<file path="config.mk">
export PLATFORM = ihp-sg13g2
export DESIGN_NAME = device_bus_arbiter
export DESIGN_NICKNAME = d
export VERILOG_FILES = /design/src/rtl/device_bus_pkg.sv /design/src/rtl/dev_arb_rr_pick.sv /design/src/rtl/device_bus_arbiter.sv
export SDC_FILE = /design/constraint.sdc
export NUM_CORES = 1
export LEC_CHECK = 0
export BUFFER_PORTS_ARGS = -buffer_cell sg13g2_buf_2
export CORE_MARGIN = 25
export CORE_UTILIZATION = 49
export DETAILED_ROUTE_END_ITERATION = 7
export GPL_TIMING_DRIVEN = 0
export PLACE_DENSITY = 0.87
export SLEW_MARGIN = 5
export SYNTH_ARGS = -nofsm -noshare
export SYNTH_HDL_FRONTEND = slang
export SYNTH_SLANG_ARGS = --single-unit
</file>
<file path="constraint.sdc">
create_clock -name clock -period 2.2 [get_ports clock]
set_input_delay 0.11 -clock clock [delete_from_list [all_inputs] [get_ports clock]]
set_output_delay 0.11 -clock clock [all_outputs]
set_load 0.02 [all_outputs]
</file>
<file path="src/rtl/device_bus_pkg.sv">
// Shared FSM state type, requester ids and device-bus address-map helpers
// used by the device-bus arbiter.
package device_bus_pkg;

  typedef enum logic [1:0] {
    IDLE  = 2'd0,
    ISSUE = 2'd1,
    WAIT  = 2'd2
  } arb_state_e;

  localparam int unsigned REQ_A = 0;
  localparam int unsigned REQ_B = 1;

  localparam logic [1:0] OWNER_NONE = 2'b00;
  localparam logic [1:0] OWNER_A    = 2'b01;
  localparam logic [1:0] OWNER_B    = 2'b10;

  // Control registers live in the low 4 KiB; data devices are decoded by the top byte.
  localparam logic [3:0] CTRL_REGION = 4'h0;
  localparam logic [7:0] UART_DEV_ID = 8'h02;

  function automatic logic is_ctrl_addr(input logic [15:0] addr);
    return addr[15:12] == CTRL_REGION;
  endfunction

  function automatic logic [7:0] ctrl_dev_id(input logic [15:0] addr);
    return addr[11:4];
  endfunction

  function automatic logic [7:0] data_dev_id(input logic [15:0] addr);
    return addr[15:8];
  endfunction

  function automatic logic is_uart_ctrl(input logic [15:0] addr);
    return is_ctrl_addr(addr) && (ctrl_dev_id(addr) == UART_DEV_ID);
  endfunction

endpackage

</file>
<file path="src/rtl/dev_arb_rr_pick.sv">
// Two-way round-robin picker: masked requests plus last winner give a one-hot winner.
// Bit 0 is requester A, bit 1 is requester B.
module dev_arb_rr_pick (
  input  logic [1:0] req_i,
  input  logic       last_b_i,
  input  logic [1:0] mask_i,
  output logic [1:0] win_o
);

  logic [1:0] eligible;

  always_comb begin
    eligible = req_i & ~mask_i;
    win_o    = eligible;
    // On a tie the requester that did not win last time goes first.
    if (eligible == 2'b11) begin
      win_o = last_b_i ? 2'b01 : 2'b10;
    end
  end

endmodule

</file>
<file path="src/rtl/device_bus_arbiter.sv">
// Round-robin arbiter sharing the device-bus port between CPU (A) and DMA (B),
// one transaction in flight. Optional ownership lock: define DEVICE_ARB_LOCK_EN.
module device_bus_arbiter
  import device_bus_pkg::*;
#(
  parameter int unsigned ADDR_WIDTH   = 16,
  parameter int unsigned DATA_WIDTH   = 16,
  parameter int unsigned READ_LATENCY = 1
) (
  input  logic                  clock,
  input  logic                  reset,
  input  logic                  a_req,
  input  logic                  a_we,
  input  logic [ADDR_WIDTH-1:0] a_addr,
  input  logic [DATA_WIDTH-1:0] a_wdata,
  input  logic                  b_req,
  input  logic                  b_we,
  input  logic [ADDR_WIDTH-1:0] b_addr,
  input  logic [DATA_WIDTH-1:0] b_wdata,
`ifdef DEVICE_ARB_LOCK_EN
  input  logic                  a_lock,
  input  logic                  b_lock,
`endif
  output logic                  a_gnt,
  output logic                  b_gnt,
  output logic                  a_rvalid,
  output logic                  b_rvalid,
  output logic [DATA_WIDTH-1:0] a_rdata,
  output logic [DATA_WIDTH-1:0] b_rdata,
  output logic                  dev_write_enable,
  output logic [ADDR_WIDTH-1:0] dev_address,
  output logic [DATA_WIDTH-1:0] dev_data_in,
  input  logic [DATA_WIDTH-1:0] dev_data_out,
  output logic [1:0]            owner
);

  localparam int CNT_W = $clog2(READ_LATENCY + 1);

  arb_state_e            state_q, state_d;
  logic [CNT_W-1:0]      cnt_q, cnt_d;
  logic [1:0]            gnt_q, gnt_d;
  logic [1:0]            rvalid_q, rvalid_d;
  logic                  lock_q, lock_d;
  logic                  last_b_q;
  logic                  own_b_q;
  logic                  cmd_we_q;
  logic [ADDR_WIDTH-1:0] cmd_addr_q;
  logic [DATA_WIDTH-1:0] cmd_wdata_q;
  logic [DATA_WIDTH-1:0] a_rdata_q, b_rdata_q;

  logic [1:0] win;
  logic [1:0] mask;
  logic       own_lock;
  logic       capture;
  logic       txn_done;
  logic       accept;

`ifdef DEVICE_ARB_LOCK_EN
  assign own_lock = own_b_q ? b_lock : a_lock;
`else
  assign own_lock = 1'b0;
`endif

  // While the lock is held the non-owner is hidden from the picker.
  assign mask   = (lock_q && own_lock) ? (own_b_q ? 2'b01 : 2'b10) : 2'b00;
  assign accept = (state_q == IDLE) && (win != 2'b00);

  dev_arb_rr_pick u_pick (
    .req_i    ({b_req, a_req}),
    .last_b_i (last_b_q),
    .mask_i   (mask),
    .win_o    (win)
  );

  always_comb begin
    state_d  = state_q;
    cnt_d    = cnt_q;
    gnt_d    = 2'b00;
    rvalid_d = 2'b00;
    capture  = 1'b0;
    txn_done = 1'b0;
    case (state_q)
      IDLE: begin
        gnt_d = win;
        if (accept) state_d = ISSUE;
      end
      ISSUE: begin
        if (cmd_we_q) begin
          state_d  = IDLE;
          txn_done = 1'b1;
        end else begin
          state_d = WAIT;
          cnt_d   = CNT_W'(READ_LATENCY);
        end
      end
      WAIT: begin
        if (cnt_q == CNT_W'(1)) begin
          state_d  = IDLE;
          capture  = 1'b1;
          txn_done = 1'b1;
          rvalid_d = own_b_q ? 2'b10 : 2'b01;
        end else begin
          cnt_d = cnt_q - CNT_W'(1);
        end
      end
      default: state_d = IDLE;
    endcase
  end

  always_comb begin
    lock_d = lock_q;
    if (txn_done) begin
      lock_d = own_lock;
    end else if ((state_q == IDLE) && !own_lock) begin
      lock_d = 1'b0;
    end
  end

  always_ff @(posedge clock or posedge reset) begin
    if (reset) begin
      state_q     <= IDLE;
      cnt_q       <= '0;
      gnt_q       <= 2'b00;
      rvalid_q    <= 2'b00;
      lock_q      <= 1'b0;
      last_b_q    <= 1'b1;
      own_b_q     <= 1'b0;
      cmd_we_q    <= 1'b0;
      cmd_addr_q  <= '0;
      cmd_wdata_q <= '0;
      a_rdata_q   <= '0;
      b_rdata_q   <= '0;
    end else begin
      state_q  <= state_d;
      cnt_q    <= cnt_d;
      gnt_q    <= gnt_d;
      rvalid_q <= rvalid_d;
      lock_q   <= lock_d;
      if (accept) begin
        own_b_q     <= win[REQ_B];
        last_b_q    <= win[REQ_B];
        cmd_we_q    <= win[REQ_B] ? b_we    : a_we;
        cmd_addr_q  <= win[REQ_B] ? b_addr  : a_addr;
        cmd_wdata_q <= win[REQ_B] ? b_wdata : a_wdata;
      end
      if (capture) begin
        if (own_b_q) b_rdata_q <= dev_data_out;
        else         a_rdata_q <= dev_data_out;
      end
    end
  end

  assign a_gnt            = gnt_q[REQ_A];
  assign b_gnt            = gnt_q[REQ_B];
  assign a_rvalid         = rvalid_q[REQ_A];
  assign b_rvalid         = rvalid_q[REQ_B];
  assign a_rdata          = a_rdata_q;
  assign b_rdata          = b_rdata_q;
  assign dev_write_enable = (state_q == ISSUE) && cmd_we_q;
  assign dev_address      = cmd_addr_q;
  assign dev_data_in      = cmd_wdata_q;
  assign owner            = (state_q == IDLE) ? OWNER_NONE : (own_b_q ? OWNER_B : OWNER_A);

endmodule

</file>
==> out/qor.yml <==
hold_class: "primary input to register"
tightestPinTransition_ns: 0.264
pre_cts_slack_ns: 0.955
hold_violations: 0
criticalPathCategory: "register to register"
final_core_util_pct: 78.5
cp-start-kind: "register"
antenna_found_initial: 0
crit_buf_inv: 5
ios: 157
drive_gt1_share_pct: 35.5
rsz0062_at_grt: "no"
path_common_cell: "buf_1"
cts_tree: "done"
critical_path.max_fanout: 8
core_sq_um: 12300
io_buffers: 154
diodes: 0
reg2reg_slack_ns: 0.51
remaining_drc_errors: 0
tap_cells: 0
skew_ns: 0.00476
cts_buffers: 17
crit_arrival_ns: 1.91
start_util_pct: 50.5
grt_max_degree: 17
slowest_stage: "dlygate4sd3_1"
vias: 4001
h-tree-depth: 4
die_h_um: 162
post-route-period-util_pct: 76.6
core.rowCount: 29
root_buffer: "buf_4"
drv_slew: 0
run_status: "finished, violations left"
dr.pass1.iters: 5
holdBufCountCts: 77
overflow: 0
ant_nets: 0
finalSetupViolCount: 0
clk_latency_ns: 0.34
clkTransAtPathRegs_ns: 0.03
nets: 680
postCtsResizedCells: 0
ir_worst_vdd_v: 0.00725
cts.sink_count: 74
ys_ff_latch: 74
yosysUniqueCellTypes: 19
grt_usage_pct: 11.1
syn-mean-instance-area_sq_um: 20.7
grt_pass1_vias: 3866
crit_family: "buffers and inverters"
fp.dieW_um: 162
place_hpwl_um: 14900
power.density_nw_per_um2: 692
syn_nets: 385
cts.path.max_buffers: 2
cap_violations: 0
drtIter0Drc: 373
ys_warn_count: 1
vias_per_cell: 6.69
total_power_mw: 6.66
gp_congestion: 0.604
max_freq_mhz: 593
area_delta_synth_final_pct: 55.4
fanout_violations: 1
leakagePower_nw: 269
dieArea_sq_um: 26400
netlist_area_sq_um: 6200
setup_ws_ns: 0.514
required_ns: 2.42
crit_path_end_kind: "register"
wl_per_cell_um: 36.5
max_stage_delay_ns: 0.41
crit_chain: "or2_2 -> buf_2 -> buf_1 -> buf_4 -> buf_1 -> o21ai_1 -> nand3_1 -> dlygate4sd3_1"
layout_min_cycle_time_ns: 1.69
tns_ns: 0
wirelength_um: 21800
hold_ws_ns: 0.00201
postCtsSetupBuffers: 0
violations: "max-fanout violations"
yosysSeqAreaShare_pct: 58.5
max_slew_margin_pct: 89.5
grt_first_pass_wirelength_um: 31500
synthCells: 299
sequential cells by signal (all words and copies together), names as in the netlist:
name         cells
rvalid_q         2
dev_address     16
a_rdata         16
dev_data_in     16
own_b_q          1
cmd_we_q         1
gnt_q            2
b_rdata         16
last_b_q         1
state_q          2
cnt_q            1
power by group:
| part | total, mW | switching, mW | internal (mW) |
|---|---|---|---|
| clock network | 0.936 | 0.379 | 0.556 |
| registers | 2.95 | 0.236 | 2.71 |
| logic | 2.78 | 1.39 | 1.39 |
kinds of logic after synthesis:
family	synth area share, %
simple gates	19.1
flops	58.5
buf+inv	7.09
compound gates	5.56
mux	9.78
placed cells by master (no fill, tap or decap):
cell           instances
nand4_1               66
o21ai_1               38
buf_16                 2
nand3_1               34
dlygate4sd3_1         80
nor2_2                 1
nor2_1                 6
mux2_1                18
nand2b_1               3
inv_1                 11
and3_1                 3
buf_1                 53
mux2_2                14
buf_8                 18
dfrbpq_1              74
nor2b_2                1
or2_2                  1
buf_4                  5
buf_2                169
nand2_2                1
cell usage after synthesis, drive strengths merged:
master | n | area share, %
or2 | 1 | 0.18
nor2b | 1 | 0.20
nand2 | 1 | 0.18
nand4 | 66 | 12
nand3 | 34 | 5.0
o21ai | 38 | 5.6
and3 | 3 | 0.61
dfrbpq | 74 | 59
inv | 5 | 0.44
nor2 | 7 | 0.88
nand2b | 3 | 0.44
mux2 | 32 | 9.8
buf | 34 | 6.6
through the flow:
| stage | cell area [sq um] | instances |
|---|---|---|
| finish | 9630 | 598 |
| floorplan | 6200 | 299 |
| global placement | 7590 | 453 |
| detailed placement | 7900 | 495 |
| global route | 9630 | 598 |
| CTS | 9580 | 595 |
worst register-to-register path, stage delays in order, from the launching register on:
cell	delay, ns
dfrbpq_1	0.20
or2_2	0.14
buf_2	0.08
buf_1	0.16
buf_4	0.12
buf_1	0.15
o21ai_1	0.18
nand3_1	0.13
dlygate4sd3_1	0.41
final timing paths:
kind / from / endpoint / cells after the start
worst max-delay path: state_q[0] / dev_address[9] / 8
worst min-delay path: b_addr[5] / dev_address[5] / 3
worst max register to register: state_q[0] / dev_address[9] / 8
worst min register to register: a_rdata[2] / a_rdata[2] / 1
max in group asynchronous: reset / b_rdata[12] / 6
min in group asynchronous: reset / state_q[0] / 3
routing by layer:
metal,track usage [%],wire (um),up-vias,share of wire [%]
Metal1,-,-,1784,-
Metal5,0,17,-,0.078
Metal4,0.293,1510,8,6.9
Metal2,29.8,11100,1934,51
Metal3,15.8,9220,275,42
layout make-up:
| type | instances | area [sq um] |
|---|---|---|
| Buffer | 34 | 412 |
| Multi-Input combinational cell | 186 | 2130 |
| Clock buffer | 17 | 392 |
| Timing Repair Buffer | 276 | 3010 |
| Sequential cell | 74 | 3630 |
| Fill cell | 436 | 2630 |
| Inverter | 5 | 27.2 |
| Clock inverter | 6 | 32.7 |
Power figures use the tool's default switching activity.
